### src/rtl/rx_ctrl_pkg.sv
// Shared defaults and state encoding for the UART receive sequencer.
// The FSM states are the bit-period phases of a frame.
package rx_ctrl_pkg;

    localparam int DEF_DATA_WIDTH = 8;
    localparam int DEF_OVERSAMPLE = 16;
    localparam bit DEF_PARITY_EN  = 1'b1;

    typedef enum logic [2:0] {
        RX_IDLE   = 3'd0,
        RX_START  = 3'd1,
        RX_DATA   = 3'd2,
        RX_PARITY = 3'd3,
        RX_STOP   = 3'd4
    } rx_state_e;

endpackage

### src/rtl/rx_frame_status.sv
// Holds one completed frame's status for the consumer.
// Flags overrun when a new frame lands on an unaccepted one.
module rx_frame_status
    import rx_ctrl_pkg::*;
#(
    parameter bit PARITY_EN = DEF_PARITY_EN
) (
    input  logic clk_i,
    input  logic rst_i,
    input  logic complete_i,
    input  logic parityErr_i,
    input  logic stopErr_i,
    input  logic frameReady_i,
    input  logic overrunClr_i,
    output logic frameValid_o,
    output logic frameParityErr_o,
    output logic frameStopErr_o,
    output logic overrun_o
);

    logic valid_q, valid_d;
    logic parErr_q, parErr_d;
    logic stopErr_q, stopErr_d;
    logic overrun_q, overrun_d;

    always_ff @(posedge clk_i) begin
        if (rst_i) begin
            valid_q   <= 1'b0;
            parErr_q  <= 1'b0;
            stopErr_q <= 1'b0;
            overrun_q <= 1'b0;
        end else begin
            valid_q   <= valid_d;
            parErr_q  <= parErr_d;
            stopErr_q <= stopErr_d;
            overrun_q <= overrun_d;
        end
    end

    // A completion always wins the slot; an accept only frees it when nothing new arrives.
    always_comb begin
        valid_d   = valid_q;
        parErr_d  = parErr_q;
        stopErr_d = stopErr_q;
        overrun_d = overrun_q;
        if (complete_i) begin
            valid_d   = 1'b1;
            parErr_d  = PARITY_EN ? parityErr_i : 1'b0;
            stopErr_d = stopErr_i;
        end else if (valid_q && frameReady_i) begin
            valid_d = 1'b0;
        end
        if (complete_i && valid_q && !frameReady_i) begin
            overrun_d = 1'b1;
        end else if (overrunClr_i) begin
            overrun_d = 1'b0;
        end
    end

    assign frameValid_o     = valid_q;
    assign frameParityErr_o = parErr_q;
    assign frameStopErr_o   = stopErr_q;
    assign overrun_o        = overrun_q;

endmodule

### src/rtl/rx_ctrl.sv
// UART RX sequencer: times bits from the oversampling tick, validates the
// start bit and strobes the SIPO, parity checker and stop-bit logic.
module rx_ctrl
    import rx_ctrl_pkg::*;
#(
    parameter int DATA_WIDTH = DEF_DATA_WIDTH,
    parameter int OVERSAMPLE = DEF_OVERSAMPLE,
    parameter bit PARITY_EN  = DEF_PARITY_EN
) (
    input  logic rx_clk,
    input  logic rx_rst,
    input  logic sample_tick,
    input  logic rx_in,
    input  logic parity_bit_error,
    output logic shift,
    output logic parity_load,
    output logic check_stop,
    output logic rx_busy,
    output logic frame_valid,
    input  logic frame_ready,
    output logic frame_parity_err,
    output logic frame_stop_err,
    output logic false_start,
    output logic overrun,
    input  logic overrun_clr
);

    localparam int CNT_W = $clog2(OVERSAMPLE);
    localparam int IDX_W = $clog2(DATA_WIDTH + 1);
    localparam logic [CNT_W-1:0] HALF_LAST = CNT_W'(OVERSAMPLE / 2 - 1);
    localparam logic [CNT_W-1:0] BIT_LAST  = CNT_W'(OVERSAMPLE - 1);
    localparam logic [IDX_W-1:0] IDX_LAST  = IDX_W'(DATA_WIDTH - 1);

    rx_state_e        state_q, state_d;
    logic [CNT_W-1:0] cnt_q, cnt_d;
    logic [IDX_W-1:0] bitIdx_q, bitIdx_d;
    logic             parErr_q, parErr_d;
    logic             halfEnd;
    logic             bitEnd;

    assign halfEnd = sample_tick && (cnt_q == HALF_LAST);
    assign bitEnd  = sample_tick && (cnt_q == BIT_LAST);

    always_ff @(posedge rx_clk) begin
        if (rx_rst) begin
            state_q  <= RX_IDLE;
            cnt_q    <= '0;
            bitIdx_q <= '0;
            parErr_q <= 1'b0;
        end else begin
            state_q  <= state_d;
            cnt_q    <= cnt_d;
            bitIdx_q <= bitIdx_d;
            parErr_q <= parErr_d;
        end
    end

    // Each sampling state counts ticks to the middle of its bit, then acts once.
    always_comb begin
        state_d  = state_q;
        cnt_d    = cnt_q;
        bitIdx_d = bitIdx_q;
        parErr_d = parErr_q;
        case (state_q)
            RX_IDLE: begin
                if (sample_tick && !rx_in) begin
                    state_d = RX_START;
                    cnt_d   = '0;
                end
            end
            RX_START: begin
                if (halfEnd) begin
                    cnt_d    = '0;
                    bitIdx_d = '0;
                    state_d  = rx_in ? RX_IDLE : RX_DATA;
                end else if (sample_tick) begin
                    cnt_d = cnt_q + CNT_W'(1);
                end
            end
            RX_DATA: begin
                if (bitEnd) begin
                    cnt_d    = '0;
                    bitIdx_d = bitIdx_q + IDX_W'(1);
                    if (bitIdx_q == IDX_LAST) begin
                        state_d = PARITY_EN ? RX_PARITY : RX_STOP;
                    end
                end else if (sample_tick) begin
                    cnt_d = cnt_q + CNT_W'(1);
                end
            end
            RX_PARITY: begin
                if (bitEnd) begin
                    cnt_d    = '0;
                    parErr_d = parity_bit_error;
                    state_d  = RX_STOP;
                end else if (sample_tick) begin
                    cnt_d = cnt_q + CNT_W'(1);
                end
            end
            RX_STOP: begin
                if (bitEnd) begin
                    cnt_d   = '0;
                    state_d = RX_IDLE;
                end else if (sample_tick) begin
                    cnt_d = cnt_q + CNT_W'(1);
                end
            end
            default: begin
                state_d = RX_IDLE;
                cnt_d   = '0;
            end
        endcase
    end

    // Strobes are suppressed under reset so an abandoned frame leaves no trace downstream.
    always_comb begin
        shift       = 1'b0;
        parity_load = 1'b0;
        check_stop  = 1'b0;
        false_start = 1'b0;
        rx_busy     = (state_q != RX_IDLE);
        if (!rx_rst) begin
            case (state_q)
                RX_START:  false_start = halfEnd && rx_in;
                RX_DATA:   shift       = bitEnd;
                RX_PARITY: parity_load = bitEnd;
                RX_STOP:   check_stop  = bitEnd;
                default:   ;
            endcase
        end
    end

    rx_frame_status #(
        .PARITY_EN(PARITY_EN)
    ) u_status (
        .clk_i            (rx_clk),
        .rst_i            (rx_rst),
        .complete_i       (check_stop),
        .parityErr_i      (parErr_q),
        .stopErr_i        (~rx_in),
        .frameReady_i     (frame_ready),
        .overrunClr_i     (overrun_clr),
        .frameValid_o     (frame_valid),
        .frameParityErr_o (frame_parity_err),
        .frameStopErr_o   (frame_stop_err),
        .overrun_o        (overrun)
    );

endmodule

### config.mk
export PLATFORM = ihp-sg13g2
export DESIGN_NAME = rx_ctrl
export DESIGN_NICKNAME = d
export VERILOG_FILES = /design/src/rtl/rx_ctrl_pkg.sv /design/src/rtl/rx_frame_status.sv /design/src/rtl/rx_ctrl.sv
export SDC_FILE = /design/constraint.sdc
export NUM_CORES = 1
export LEC_CHECK = 0
export BUFFER_PORTS_ARGS = -buffer_cell sg13g2_buf_4
export CAP_MARGIN = 10
export CORE_UTILIZATION = 35
export DETAILED_ROUTE_END_ITERATION = 6
export HOLD_SLACK_MARGIN = 0.12
export SLEW_MARGIN = 20
export SYNTH_ARGS = -nofsm -noshare
export SYNTH_HDL_FRONTEND = slang
export SYNTH_SLANG_ARGS = --single-unit
### constraint.sdc
create_clock -name rx_clk -period 1.9 [get_ports rx_clk]
set_input_delay 0.285 -clock rx_clk [delete_from_list [all_inputs] [get_ports rx_clk]]
set_output_delay 0.285 -clock rx_clk [all_outputs]
set_load 0.005 [all_outputs]
### ihp-sg13g2_excerpts/config.mk
# Some lines of ihp-sg13g2/config.mk
# A value set with ?= is a default, which the design's own settings replace.
export DONT_USE_CELLS += \
sg13g2_lgcp_1 \
sg13g2_sighold \
sg13g2_slgcp_1 \
sg13g2_dfrbp_2
export CORE_MARGIN ?= 17.5
export PLACE_DENSITY ?= 0.65
export MIN_ROUTING_LAYER    ?= Metal2
export MAX_ROUTING_LAYER    ?= Metal5
### ihp-sg13g2_excerpts/tech.lef
# Some lines of ihp-sg13g2/lef/sg13g2_tech.lef
LAYER Metal2
  TYPE ROUTING ;
  DIRECTION VERTICAL ;
  PITCH 0.48 ;
  WIDTH 0.20 ;
END Metal2
LAYER Metal3
  TYPE ROUTING ;
  DIRECTION HORIZONTAL ;
  PITCH 0.42 ;
  WIDTH 0.20 ;
END Metal3
LAYER Metal4
  TYPE ROUTING ;
  DIRECTION VERTICAL ;
  PITCH 0.48 ;
  WIDTH 0.20 ;
END Metal4
LAYER Metal5
  TYPE ROUTING ;
  DIRECTION HORIZONTAL ;
  PITCH 0.42 ;
  WIDTH 0.20 ;
END Metal5
# Some lines of ihp-sg13g2/lef/sg13g2_stdcell.lef
SITE CoreSite
  CLASS CORE ;
  SIZE 0.48 BY 3.78 ;
END CoreSite
### ihp-sg13g2_excerpts/setRC.tcl
# Some lines of ihp-sg13g2/setRC.tcl
# Resistance in kohm and capacitance in pF, per um of wire. Final timing uses extracted values instead.
set_layer_rc -layer Metal2 -resistance 2.53519E-03 -capacitance 1.69121E-04
set_layer_rc -layer Metal3 -resistance 1.54329E-03 -capacitance 1.82832E-04
set_layer_rc -layer Metal4 -resistance 6.31424E-04 -capacitance 1.66454E-04
set_layer_rc -layer Metal5 -resistance 6.84051E-04 -capacitance 8.57431E-05
set_wire_rc -signal -resistance 2.07259E-03 -capacitance 1.73072E-04
set_wire_rc -clock -resistance 2.48603E-03 -capacitance 1.44812E-04
### ihp-sg13g2_excerpts/cells.lib
/* An excerpt, not the whole library; the values are those that the flow read. It holds, for a
   selection of cell families, the type with the most instances after synthesis (run 1). Some cells
   of the worst setup path after synthesis (run 1) are included. Some of that path's arcs have their
   delay table, in full. Other cells, attributes and tables are omitted. */
/* ihp-sg13g2/lib/sg13g2_stdcell_typ_1p20V_25C.lib */
library (sg13g2_stdcell_typ_1p20V_25C) {
  delay_model : table_lookup;
  capacitive_load_unit (1,pf);
  leakage_power_unit : "1pW";
  time_unit : "1ns";
  voltage_unit : "1V";
  nom_temperature : 25;
  nom_voltage : 1.2;
  operating_conditions (sg13g2_stdcell_typ_1p20V_25C) {
    process : 1;
    temperature : 25;
    voltage : 1.2;
  }
  lu_table_template (TIMING_DELAY_7x7ds1) {
    variable_1 : input_net_transition;
    variable_2 : total_output_net_capacitance;
  }
  cell (sg13g2_and4_1) {
    area : 14.5152;
    pin (X) {
      direction : "output";
      function : "(A*B*C*D)";
      max_capacitance : 0.3;
      timing () {
        related_pin : "D";
        timing_sense : positive_unate;
        timing_type : combinational;
        cell_rise (TIMING_DELAY_7x7ds1) {
          index_1 ("0.0186, 0.0966, 0.174, 0.3294, 0.6408, 1.263, 2.5074");
          index_2 ("0.001, 0.0234, 0.039, 0.0648, 0.108, 0.18, 0.3");
          values ( \
            "0.139669, 0.222515, 0.268042, 0.340424, 0.460277, 0.659686, 0.992166", \
            "0.167619, 0.250848, 0.296248, 0.368772, 0.488779, 0.688332, 1.02136", \
            "0.188147, 0.272422, 0.317811, 0.390374, 0.51056, 0.710065, 1.04319", \
            "0.219707, 0.306693, 0.352879, 0.425586, 0.545731, 0.74549, 1.07782", \
            "0.266848, 0.358678, 0.406037, 0.478739, 0.599117, 0.799065, 1.13135", \
            "0.328531, 0.433812, 0.482444, 0.556144, 0.67682, 0.876498, 1.209", \
            "0.406744, 0.535035, 0.590055, 0.667628, 0.790693, 0.991839, 1.32368" \
          );
        }
      }
    }
    pin (A) {
      direction : "input";
      capacitance : 0.00236977;
    }
    pin (B) {
      direction : "input";
      capacitance : 0.00249579;
    }
    pin (C) {
      direction : "input";
      capacitance : 0.00249119;
    }
    pin (D) {
      direction : "input";
      capacitance : 0.00249915;
    }
  }
  cell (sg13g2_dfrbpq_1) {
    area : 48.9888;
    cell_leakage_power : 510.516;
    pin (Q) {
      direction : "output";
      function : "IQ";
      max_capacitance : 0.3;
    }
    pin (CLK) {
      direction : "input";
      capacitance : 0.00276968;
    }
    pin (D) {
      direction : "input";
      capacitance : 0.00141962;
    }
    pin (RESET_B) {
      direction : "input";
      capacitance : 0.00508666;
    }
    ff (IQ,IQN) {
      clear : "RESET_B'";
      clocked_on : "CLK";
      next_state : "D";
    }
  }
  cell (sg13g2_inv_1) {
    area : 5.4432;
    cell_leakage_power : 63.0032;
    pin (Y) {
      direction : "output";
      function : "!(A)";
      max_capacitance : 0.3;
    }
    pin (A) {
      direction : "input";
      capacitance : 0.00286745;
    }
  }
  cell (sg13g2_nand2_2) {
    area : 10.8864;
    pin (Y) {
      direction : "output";
      function : "!(A*B)";
      max_capacitance : 0.6;
      timing () {
        related_pin : "B";
        timing_sense : negative_unate;
        timing_type : combinational;
        cell_fall (TIMING_DELAY_7x7ds1) {
          index_1 ("0.0186, 0.0966, 0.174, 0.3294, 0.6408, 1.263, 2.5074");
          index_2 ("0.001, 0.0468, 0.078, 0.1296, 0.216, 0.36, 0.6");
          values ( \
            "0.0335398, 0.133185, 0.199677, 0.309473, 0.493418, 0.799786, 1.31017", \
            "0.0573555, 0.170153, 0.237361, 0.347459, 0.53152, 0.838136, 1.34871", \
            "0.0707263, 0.201703, 0.271956, 0.383336, 0.567648, 0.874229, 1.38559", \
            "0.0874377, 0.253501, 0.332187, 0.450887, 0.638709, 0.946017, 1.45676", \
            "0.109149, 0.33448, 0.431088, 0.567201, 0.771483, 1.08904, 1.60204", \
            "0.141235, 0.454795, 0.580609, 0.752435, 0.993675, 1.34648, 1.8855", \
            "0.190172, 0.620193, 0.797667, 1.02807, 1.33693, 1.76615, 2.37824" \
          );
        }
      }
    }
    pin (A) {
      direction : "input";
      capacitance : 0.00559162;
    }
    pin (B) {
      direction : "input";
      capacitance : 0.00571313;
    }
  }
  cell (sg13g2_nor2_1) {
    area : 7.2576;
    cell_leakage_power : 82.9235;
    pin (Y) {
      direction : "output";
      function : "!(A+B)";
      max_capacitance : 0.3;
    }
    pin (A) {
      direction : "input";
      capacitance : 0.00304068;
    }
    pin (B) {
      direction : "input";
      capacitance : 0.00291906;
    }
  }
  cell (sg13g2_o21ai_1) {
    area : 9.072;
    cell_leakage_power : 126.64;
    pin (Y) {
      direction : "output";
      function : "!((A1+A2)*B1)";
      max_capacitance : 0.3;
    }
    pin (A1) {
      direction : "input";
      capacitance : 0.00337155;
    }
    pin (A2) {
      direction : "input";
      capacitance : 0.0033406;
    }
    pin (B1) {
      direction : "input";
      capacitance : 0.00320963;
    }
  }
  cell (sg13g2_or3_1) {
    area : 12.7008;
    pin (X) {
      direction : "output";
      function : "(A+B+C)";
      max_capacitance : 0.3;
      timing () {
        related_pin : "B";
        timing_sense : positive_unate;
        timing_type : combinational;
        cell_fall (TIMING_DELAY_7x7ds1) {
          index_1 ("0.0186, 0.0966, 0.174, 0.3294, 0.6408, 1.263, 2.5074");
          index_2 ("0.001, 0.0234, 0.039, 0.0648, 0.108, 0.18, 0.3");
          values ( \
            "0.128107, 0.203094, 0.240933, 0.300179, 0.396809, 0.556906, 0.823261", \
            "0.156272, 0.231527, 0.269774, 0.328907, 0.425563, 0.585704, 0.852069", \
            "0.177169, 0.254006, 0.292505, 0.351961, 0.448708, 0.608977, 0.87564", \
            "0.209146, 0.28931, 0.328312, 0.388304, 0.485781, 0.645965, 0.91237", \
            "0.253286, 0.340232, 0.380473, 0.440705, 0.538595, 0.699444, 0.966367", \
            "0.31122, 0.411361, 0.453286, 0.516435, 0.613602, 0.774322, 1.04102", \
            "0.38955, 0.50993, 0.557556, 0.623937, 0.725409, 0.886033, 1.15326" \
          );
        }
      }
    }
    pin (A) {
      direction : "input";
      capacitance : 0.00259423;
    }
    pin (B) {
      direction : "input";
      capacitance : 0.00252763;
    }
    pin (C) {
      direction : "input";
      capacitance : 0.00240308;
    }
  }
}
; After elaboration in Yosys (flattened, before gate mapping)
; Cells that the tools add are included.
; W data, S select, Z words.
[word_totals]
regBits = 16
inputBits = 7
word_cells = 70
[classes]
n_addsub = 2
n_eq_ne = 13
mux = 28
bitwise_logic = 1
n_reduce_logical = 18
[ops]
columns = op, count
row1 = $mux W4, 6
row2 = $mux W3, 6
row3 = $pmux W3 S5, 1
row4 = $mux W1, 12
row5 = $ne A2 B2 Y1 const B, 6
row6 = $pmux W4 S3, 1
row7 = $add A4 B1 Y4 const B, 2
row8 = $eq A4 B3 Y1 const B, 2
row9 = $pmux W4 S2, 1
row10 = $logic_and A1 B1 Y1, 7
row11 = $eq A3 B2 Y1 const B, 2
row12 = $reduce_and A6 Y1, 1
row13 = $reduce_bool A2 Y1, 3
row14 = $eq A4 B4 Y1 const B, 1
row15 = $eq A3 B1 Y1 const B, 1
row16 = $eq A3 B3 Y1 const B, 1
row17 = $logic_not A3 Y1, 1
row18 = $reduce_and A3 Y1, 1
row19 = $reduce_bool A3 Y1, 1
row20 = $reduce_or A3 Y1, 1
row21 = $logic_not A1 Y1, 2
row22 = $mux W2, 1
row23 = $reduce_and A2 Y1, 1
row24 = $not A1 Y1, 1

; Depth between registers and ports, before layout
; Gate-level depths: netlist (run 1).
[logic_depth]
word_depth = 7
depth_mapped = 6

; By module
; A second synthesis (run 1) with hierarchy kept.
[unflattened]
hier_cells = 115
hier_area_um2 = 1709.1
[modules_own_cells]
columns = module, instances, cells_each, area_per_inst_um2
row1 = rx_ctrl, 1, 98, 1400.6
row2 = rx_frame_status, 1, 17, 308.4

; Worst setup path before layout (run 1)
; Ideal clock, no wire load.
[synth_timing]
path_type = input to output
start = in sample_tick
end = out check_stop
arrival_time_ns = 0.803
setup_slack_ns = 0.812
path_stages = 5
path_buffers = 1
path_cell_list = and4_1 > nand2_2 > or3_1 > buf_2 > inv_1
[synth_between]
elab_chain_cells = 3
[synth_lines]
columns = element, line_no
row1 = from (decl), rx_ctrl.sv:12  ; input logic sample_tick,
row2 = $logic_and A1 B1 Y1, rx_ctrl.sv:42  ; assign bitEnd = sample_tick && (cnt_q == BIT_LAST);
row3 = $mux W1, rx_ctrl.sv:123  ; case (state_q)
row4 = $mux W1, rx_ctrl.sv:122  ; if (!rx_rst) begin
row5 = to (decl), rx_ctrl.sv:17  ; output logic check_stop,
; No other way between the ends.

; Worst setup path in the final report (run 1)
[layout_timing]
start = reg cnt_q[0]
end = out shift
[layout_between]
elab_chain_cells = 4
[layout_lines]
columns = element, line_no
row1 = from (decl), rx_ctrl.sv:35  ; logic [CNT_W-1:0] cnt_q, cnt_d;
row2 = from (signal assigned), rx_ctrl.sv:52  ; cnt_q <= cnt_d;
row3 = $eq A4 B4 Y1, rx_ctrl.sv:42
row4 = $logic_and A1 B1 Y1, rx_ctrl.sv:42
row5 = $mux W1, rx_ctrl.sv:123
row6 = $mux W1, rx_ctrl.sv:122
row7 = to (decl), rx_ctrl.sv:15  ; output logic shift,
; No other way between the ends.

; The excerpt's cells in the synthesized netlist (run 1)
[synth_cells_by_type]
columns = lib_cell, count, area_um2
row1 = dfrbpq_1, 16, 783.8
row2 = inv_1, 11, 59.9
row3 = o21ai_1, 10, 90.7
row4 = nor2_1, 10, 72.6
row5 = and4_1, 2, 29.0
row6 = or3_1, 1, 12.7
row7 = nand2_2, 1, 10.9
row8 = types not in the excerpt (24), 68, 691.1
row9 = total, 119, 1750.7

; Slew, load and delay along the worst setup path after synthesis (run 1)
; Ideal clock, no wire load.
[synth_path_start]
path_type = input to output
port_arrival_ns = 0.2850
[synth_path_arcs]
columns = lib_cell, arc, edges, in_slew_ns, fanout, load_cap_pF, arc_delay_ns
row1 = and4_1, D -> X, rise -> rise, 0.0000, 3, 0.0117, 0.1725
row2 = nand2_2, B -> Y, rise -> fall, 0.0724, 3, 0.0084, 0.0676
row3 = or3_1, B -> X, fall -> fall, 0.0538, 1, 0.0026, 0.1461
row4 = buf_2, A -> X, fall -> fall, 0.0332, 5, 0.0192, 0.0924
row5 = inv_1, A -> Y, fall -> rise, 0.0425, 1, 0.0050, 0.0392
[synth_path_end]
arrival_time_ns = 0.8028
t_required_ns = 1.6150
setup_slack_ns = 0.8122

==> results of run 1 <==
## state kept, by name, indices dropped and copies added (netlist names)
signal and flops:
u_status.overrun_o 1, bitIdx_q 4, parErr_q 1, u_status.frameParityErr_o 1, cnt_q 4, u_status.frameStopErr_o 1
state_q 3, u_status.frameValid_o 1
## per-layer routing
| layer | vias up | routed length [µm] |
|---|---|---|
| Metal1 | 475 | - |
| Metal4 | 0 | 59 |
| Metal3 | 12 | 1285 |
| Metal5 | - | 0 |
| Metal2 | 373 | 1733 |
## stage by stage
step                utilization (%)  hold slack (ns)  cell area, µm²  setup slack [ns]  std cells
floorplan                         -           0.2727            1860            0.8122        134
CTS                           44.60           0.2356            2126            0.4905        152
detailed placement            43.07           0.2905            2054            0.5504        147
global route                  44.60           0.2305            2126            0.3871        152
finish                        44.60           0.2404            2126            0.5050        152
global placement              43.07           0.2877            2054            0.5672        147
## critical path, stage by stage, from the launching register on
cell	delay, ns
dfrbpq_1	0.24
nand4_1	0.24
nor4_2	0.28
buf_4	0.16
## cell type report
cell class	count	area (µm²)
clock buffers	5	72.58
repair buffers	19	246.8
flip-flops and latches	16	783.8
inverters	11	59.88
fillers	309	2642
multi-input cells	85	847.3
tie cells	16	116.1
## report_power, final
group	total (mW)	internal, mW	switching, mW
registers	0.460	0.458	0.00163
clock network	0.173	0.0963	0.0767
logic	0.0367	0.0159	0.0208
## cells by family (layout without fill, tap and decap cells)
kind of cell,count (synthesis),in the layout,synth area share (%)
AO/OA/AOI/OAI,25,25,14.19
other,1,16,0.4145
buffers and inverters,17,35,6.425
AND/OR/NAND/NOR,56,56,30.47
XOR/XNOR,2,2,1.658
multiplexers,2,2,2.073
flip-flops,16,16,44.77
## cell usage in the layout, fill, tap and decap left out, drive strengths merged, types with 3 or more instances in the layout
cell     n
a21oi    8
a22oi    4
and2     5
buf     24
dfrbpq  16
inv     11
nand2    8
nand2b   5
nand3    3
nand4    3
nor2    11
nor2b    4
nor3     4
o21ai   10
or2      4
tiehi   16
## how the worst max path moves through the flow
stage	from	end	slack [ns]	depth (start not counted)
after floorplan	sample_tick	check_stop	0.81	5
after global placement	sample_tick	shift	0.57	4
after detailed placement	sample_tick	shift	0.55	4
after CTS	cnt_q[0]	shift	0.49	3
after global routing	cnt_q[0]	shift	0.39	3
final	cnt_q[0]	shift	0.51	3
==> results.cfg, run 1 <==
[outcome]
status = finished clean

[route]
dr.pass1.iters = 4
num_vias = 860
wl_per_cell_um = 20.24
antenna_left = 0
totalWireLength_mm = 3.077
first_iter_violations = 85
vias_per_cell = 5.658
drc = 0

[logic_synthesis]
synth.distinct_cells = 31
avgSynthCellArea_um2 = 14.71
synth_warnings = 1
synth_most_common_cell = dfrbpq_1
ys_top_cells_by_count = 16 x dfrbpq_1, 11 x inv_1, 10 x nor2_1, 10 x o21ai_1, 8 x a21oi_1
syn_inst = 119
ys_ff_latch = 16
synthFlopType = dfrbpq_1
synth_area_leaders = dfrbpq_1 45%, o21ai_1 5.2%, a21oi_1 4.1%, nor2_1 4.1%, inv_1 3.4%
yosys.area.top_type_share_pct = 44.77
seq_area_frac_synth_pct = 44.77
syn_area_um2 = 1751
synth_top_area_cell = dfrbpq_1

[grt]
grt_use_total_pct = 4.234
overflow = 0
grt_util_metal3_pct = 6.126
grt_util_metal4_pct = 0
metal2_usage_pct = 11.49
grt_pass1_vias = 842
top_usage_layer = Metal2
grt_first_pass_wirelength_mm = 5.054
antenna_found_initial = 0
grt_max_degree = 9

[worst_setup_path]
critPathMaxFanout = 7
worst-r2r-cell-count = 4
path_class = register to output pin
end_kind = output pin
required_ns = 1.62
r2r_slack_ns = 0.81
timing.rr.end = bitIdx_q[2]
reg2reg_from = cnt_q[0]
cp.arrival_ns = 1.11
startpoint_type = register

[power]
ir_drop_mv = 2.841
p_leak_nw = 170.3
power.total_uw = 669.8
power.density_nw_per_um2 = 315.0

[sta]
relSlewSlack_pct = 89.61
rsz0062_at_grt = false
max_freq_ghz = 0.7168
fin_crit_ns = 1.395
drv_fanout = 0
worstMarginPinSlew_ns = 0.2605
hold_violations = 0
min_period_over_period_pct = 73.42
skew_ns = 0.003998
tns_ns = 0
slew_viol_final = 0
finalSetupViolCount = 0

[run]
cap_violations = 0

[placed_design]
gp_congestion = 0.4740
io_buffers = 15
dp_hpwl_mm = 2.448

[die]
die_w_um = 105.7
fp.dieArea_um2 = 11180
fp.dieH_um = 105.7
tap_cells = 0
initial_core_util_pct = 36.72
rows = 18
core-area_um2 = 4768
ios = 16

[layout]
num_antenna_cells = 0
nets = 161
area_growth_pct = 21.45
drive_gt1_share_pct = 15.13

[worst_hold_path]
hp-start = rx_rst
hold_depth = 2
hold_path.class = input pin to register
hold_end = state_q[2]

[clocking]
path_clk_slew_ns = 0.04
post_cts_resized = 0
cts_inserted_buffers = 5
clock-sinks = 16
clk_latency_ns = 0.18
clk_path_buf_depth = 2
cts-root-buf = buf_4
cts_setup_buffers = 0
holdBufCountCts = 0
h-tree-depth = 2
cts_tree = done
Power figures use the tool's default switching activity.
==> run 2: changes to the inputs <==
clock period = 1.2 ns   (was 1.9 ns; I/O delays follow)
==> results.cfg, run 2 (synthesis results as in run 1) <==
[worst_setup_path]
cp_slowest_cell = dfrbpq_2
end_kind = output pin
crit_chain = and4_1 -> and2_2 -> and4_1 -> buf_4
cp_common_cell = and4_1
required_ns = 1.02
startpoint_type = register
reg2reg_from = state_q[2]
worst-r2r-cell-count = 5
r2r_slack_ns = 0.13
critPathMaxStageDelay_ns = 0.21
critPathMaxFanout = 4
cp.arrival_ns = 0.97
path_class = register to output pin
timing.rr.end = bitIdx_q[1]

[sta]
drv_fanout = 0
worstMarginPinSlew_ns = 0.2345
skew_ns = 0.005896
relSlewSlack_pct = 90.65
min_period_over_period_pct = 95.92
hold_violations = 0
slew_viol_final = 0
fin_crit_ns = 1.151
finalSetupViolCount = 0
max_freq_ghz = 0.8688

[layout]
stdcell_area_um2 = 2223
area_growth_pct = 26.94
top_regs = bitIdx_q (4), cnt_q (4), state_q (3)
final_common_cell = buf_4
final-seq-area_um2 = 789.3
fillers = 304
layout_common_cells = 20 x buf_4, 16 x tiehi, 14 x buf_1
nets = 172
multiInputGateArea_um2 = 856.4
num_antenna_cells = 0
stdcell_count = 163
drive_gt1_share_pct = 17.79

[placed_design]
dp_hpwl_mm = 2.543
io_buffers = 15
gp_congestion = 0.4732
dp.cells = 148
placed_cell_area_um2 = 2061

[grt]
grt_use_total_pct = 4.519
overflow = 0
grt_max_degree = 9
antenna_found_initial = 0
grt_first_pass_wirelength_mm = 5.313
grt_pass1_vias = 921

[power]
power.density_nw_per_um2 = 479.8
p_leak_nw = 166.5
ir_drop_mv = 3.255

[die]
tap_cells = 0
core-area_um2 = 4768
initial_core_util_pct = 36.72
rows = 18
fp.dieH_um = 105.7
ios = 16
fp.dieArea_um2 = 11180
die_w_um = 105.7

[route]
totalWireLength_mm = 3.299
wl_per_cell_um = 20.24
dr_wl_metal4_um = 63
vias_per_cell = 5.607
first_iter_violations = 66
dr.pass1.iters = 4
drc = 0
wl_metal2_mm = 1.834
metal3_length_mm = 1.401
top_layer_used = Metal4
antenna_left = 0
num_vias = 914

[clocking]
clock-sinks = 16
cts_tree = done
clk_latency_ns = 0.19
clk_path_buf_depth = 2
h-tree-depth = 2
holdBufCountCts = 0
cts_inserted_buffers = 5
cts-root-buf = buf_4
path_clk_slew_ns = 0.04

[worst_hold_path]
hold_depth = 2
hold_end = cnt_q[0]
hold_path.class = input pin to register
hp-start = rx_rst

[run]
cap_violations = 0

[outcome]
status = finished clean
run 2: cell count changes in the layout (fill, tap and decap cells not counted):
cell / delta
nor3_2: +1
and2_2: +1
and2_1: -1
dfrbpq_2: +3
nor3_1: -1
buf_2: +1
buf_1: +10
dfrbpq_1: -3
run 2: final cells by class:
cell class                      instances  area share, %
Inverter                               11          2.694
Sequential cell                        16          35.51
Timing Repair Buffer                   30          14.78
Multi-Input combinational cell         85          38.53
Tie cell                               16          5.224
Clock buffer                            5          3.265
run 2: worst max path at each step:
stage	cells after the start	to	slack (ns)	start
final	4	false_start	0.05	cnt_q[1]
after global routing	5	check_stop	-0.002	cnt_q[1]
after floorplan	4	bitIdx_q[1]	0.26	cnt_q[0]
after global placement	6	parErr_q	0.09	sample_tick
after CTS	4	false_start	0.01	cnt_q[0]
after detailed placement	6	parErr_q	0.07	sample_tick
run 2: power by group:
| group | switching, mW | internal (mW) | total (mW) |
|---|---|---|---|
| registers | 0.00284 | 0.727 | 0.729 |
| logic | 0.0347 | 0.0275 | 0.0622 |
| clock network | 0.122 | 0.152 | 0.275 |
| total | 0.160 | 0.907 | 1.07 |
run 2: metal layers:
| layer | global-route usage (%) | vias up |
|---|---|---|
| Metal2 | 11.14 | 405 |
| Metal1 | - | 492 |
| Metal3 | 7.384 | 17 |
| Metal4 | 0 | 0 |
| Metal5 | 0 | - |
run 2: per-stage QoR:
| stage | power (mW) | utilization [%] | hold slack (ns) | setup slack (ns) | setup TNS (ns) |
|---|---|---|---|---|---|
| 2_1_floorplan | 0.7718 | - | 0.2727 | 0.2608 | 0 |
| 3_3_place_gp | 0.7928 | 43.23 | 0.2871 | 0.08802 | 0 |
| 3_5_place_dp | 0.7943 | 43.23 | 0.2943 | 0.06866 | 0 |
| 4_1_cts | 1.069 | 45.28 | 0.1579 | 0.01067 | 0 |
| 5_1_grt | 1.107 | 46.61 | 0.1502 | -0.002129 | -0.003802 |
| 6_report | 1.066 | 46.61 | 0.1596 | 0.04899 | 0 |
run 2: critical path, delay by kind of cell (launching register included):
kind	cells	cell delay (ns)
flip-flops	1	0.21
buffers and inverters	1	0.09
AND/OR/NAND/NOR	3	0.49
run 2: repair_timing:
action,in CTS,in global routing
endpoints found under the setup margin,4,4
gates cloned,0,0
setup buffers,3,7
resized for setup,2,4
pin swaps,3,2
==> run 3: changes to the inputs <==
CTS_BUF_LIST = sg13g2_buf_4 sg13g2_buf_8   (was default)
SETUP_SLACK_MARGIN = 0.05   (was default)
==> results.cfg, run 3 (synthesis results as in run 1) <==
[power]
clkPwrFrac_pct = 25.7
p_comb_share_pct = 5.9
power.density_nw_per_um2 = 470.6
p_leak_nw = 164.5
p_switching_uw = 158.7
pwr-share-seq_pct = 68.4
switching_share_pct = 14.89
internal-power_uw = 906.7
ir_drop_mv = 2.457

[route]
dr.pass1.iters = 4
num_vias = 915
dr_wl_metal4_um = 60
totalWireLength_mm = 3.330
wl_per_cell_um = 20.06
first_iter_violations = 50
top_layer_used = Metal4
antenna_left = 0
wl_metal2_mm = 1.841
drc = 0
metal3_length_mm = 1.429
vias_per_cell = 5.512

[grt]
overflow = 0
grt_first_pass_wirelength_mm = 5.378
grt_max_degree = 9
grt_use_total_pct = 4.586
grt_pass1_vias = 936
antenna_found_initial = 0

[sta]
finalSetupViolCount = 0
min_period_over_period_pct = 94.62
worstMarginPinSlew_ns = 0.2332
drv_fanout = 0
slew_viol_final = 0
rsz0062_at_grt = true
fin_crit_ns = 1.135
relSlewSlack_pct = 90.70
tns_ns = 0
hold_violations = 0
max_freq_ghz = 0.8807
skew_ns = 0.005248

[worst_setup_path]
reg2reg_from = state_q[2]
required_ns = 1.02
cp.arrival_ns = 0.96
crit_chain = and4_1 -> nand2_2 -> or3_1 -> inv_2 -> buf_8
r2r_slack_ns = 0.13
path_class = register to output pin
critPathMaxStageDelay_ns = 0.20
critPathMaxFanout = 4
worst-r2r-cell-count = 5
cp_slowest_cell = dfrbpq_2
startpoint_type = register
end_kind = output pin
timing.rr.end = bitIdx_q[1]

[worst_hold_path]
hold_path.class = input pin to register
hold_end = cnt_q[0]
hold_depth = 2
hp-start = rx_rst

[clocking]
cts_inserted_buffers = 5
path_clk_slew_ns = 0.04
h-tree-depth = 2
clock-sinks = 16
clk_latency_ns = 0.18
clk_path_buf_depth = 2
cts-root-buf = buf_4
cts_tree = done

[die]
fp.dieArea_um2 = 11180
fp.dieH_um = 105.7
core-area_um2 = 4768
tap_cells = 0
die_w_um = 105.7
rows = 18
initial_core_util_pct = 36.72
ios = 16

[layout]
stdcell_area_um2 = 2264
layout_common_cells = 18 x buf_4, 17 x buf_1, 16 x tiehi
stdcell_count = 166
num_antenna_cells = 0
nets = 175
fin_util_pct = 47.49
fillers = 303
area_growth_pct = 29.33
final_common_cell = buf_4
top_regs = bitIdx_q (4), cnt_q (4), state_q (3)
drive_gt1_share_pct = 18.07

[placed_design]
dp_hpwl_mm = 2.543
placed_cell_area_um2 = 2061
dp.cells = 148
io_buffers = 15
gp_congestion = 0.4732

[outcome]
status = finished clean

[run]
cap_violations = 0
-- run 3: area by class of cell --
type	instances	area, µm²	area share, %
clock buffers	5	72.58	3.205
inverters	11	61.69	2.724
multi-input cells	85	858.2	37.90
flip-flops and latches	16	787.5	34.78
tie cells	16	116.1	5.128
repair buffers	33	368.3	16.27
-- run 3: critical path: cells and delay by family, from the launching register on --
| family | cells | cell delay [ns] |
|---|---|---|
| flip-flops | 1 | 0.20 |
| buffers and inverters | 2 | 0.11 |
| AND/OR/NAND/NOR | 3 | 0.46 |
-- run 3: repair_timing --
item | CTS | global route
endpoints found under the setup margin | 4 | 6
hold buffers | 0 | 0
setup buffers | 7 | 6
gates resized for setup | 3 | 6
pin swaps | 4 | 6
-- run 3: how the worst max path moves through the flow --
stage | slack [ns] | endpoint | start
after global routing | 0.006 | check_stop | cnt_q[0]
after global placement | 0.09 | parErr_q | sample_tick
after CTS | 0.05 | false_start | cnt_q[2]
final | 0.06 | check_stop | cnt_q[0]
after floorplan | 0.26 | bitIdx_q[1] | cnt_q[0]
after detailed placement | 0.07 | parErr_q | sample_tick
-- run 3: routing by layer --
layer,up-vias,global-route usage [%]
Metal1,499,-
Metal3,13,7.483
Metal5,-,0
Metal4,0,0
Metal2,403,11.31
-- run 3: power groups by stage --
stage                     Combinational (mW)  Sequential [mW]  Clock [mW]
final                                 0.0625            0.729       0.274
after global routing                  0.0700            0.729       0.309
after CTS                             0.0600            0.729       0.282
after detailed placement              0.0574            0.737           0
after global placement                0.0564            0.736           0
after floorplan                       0.0368            0.735           0
-- run 3: through the flow --
stage,setup WS [ns],power (mW),hold WS (ns)
after floorplan,0.2608,0.7718,0.2727
final,0.06457,1.066,0.1602
after CTS,0.05220,1.071,0.1579
after global routing,0.005878,1.108,0.1506
after detailed placement,0.06866,0.7943,0.2943
after global placement,0.08802,0.7928,0.2871
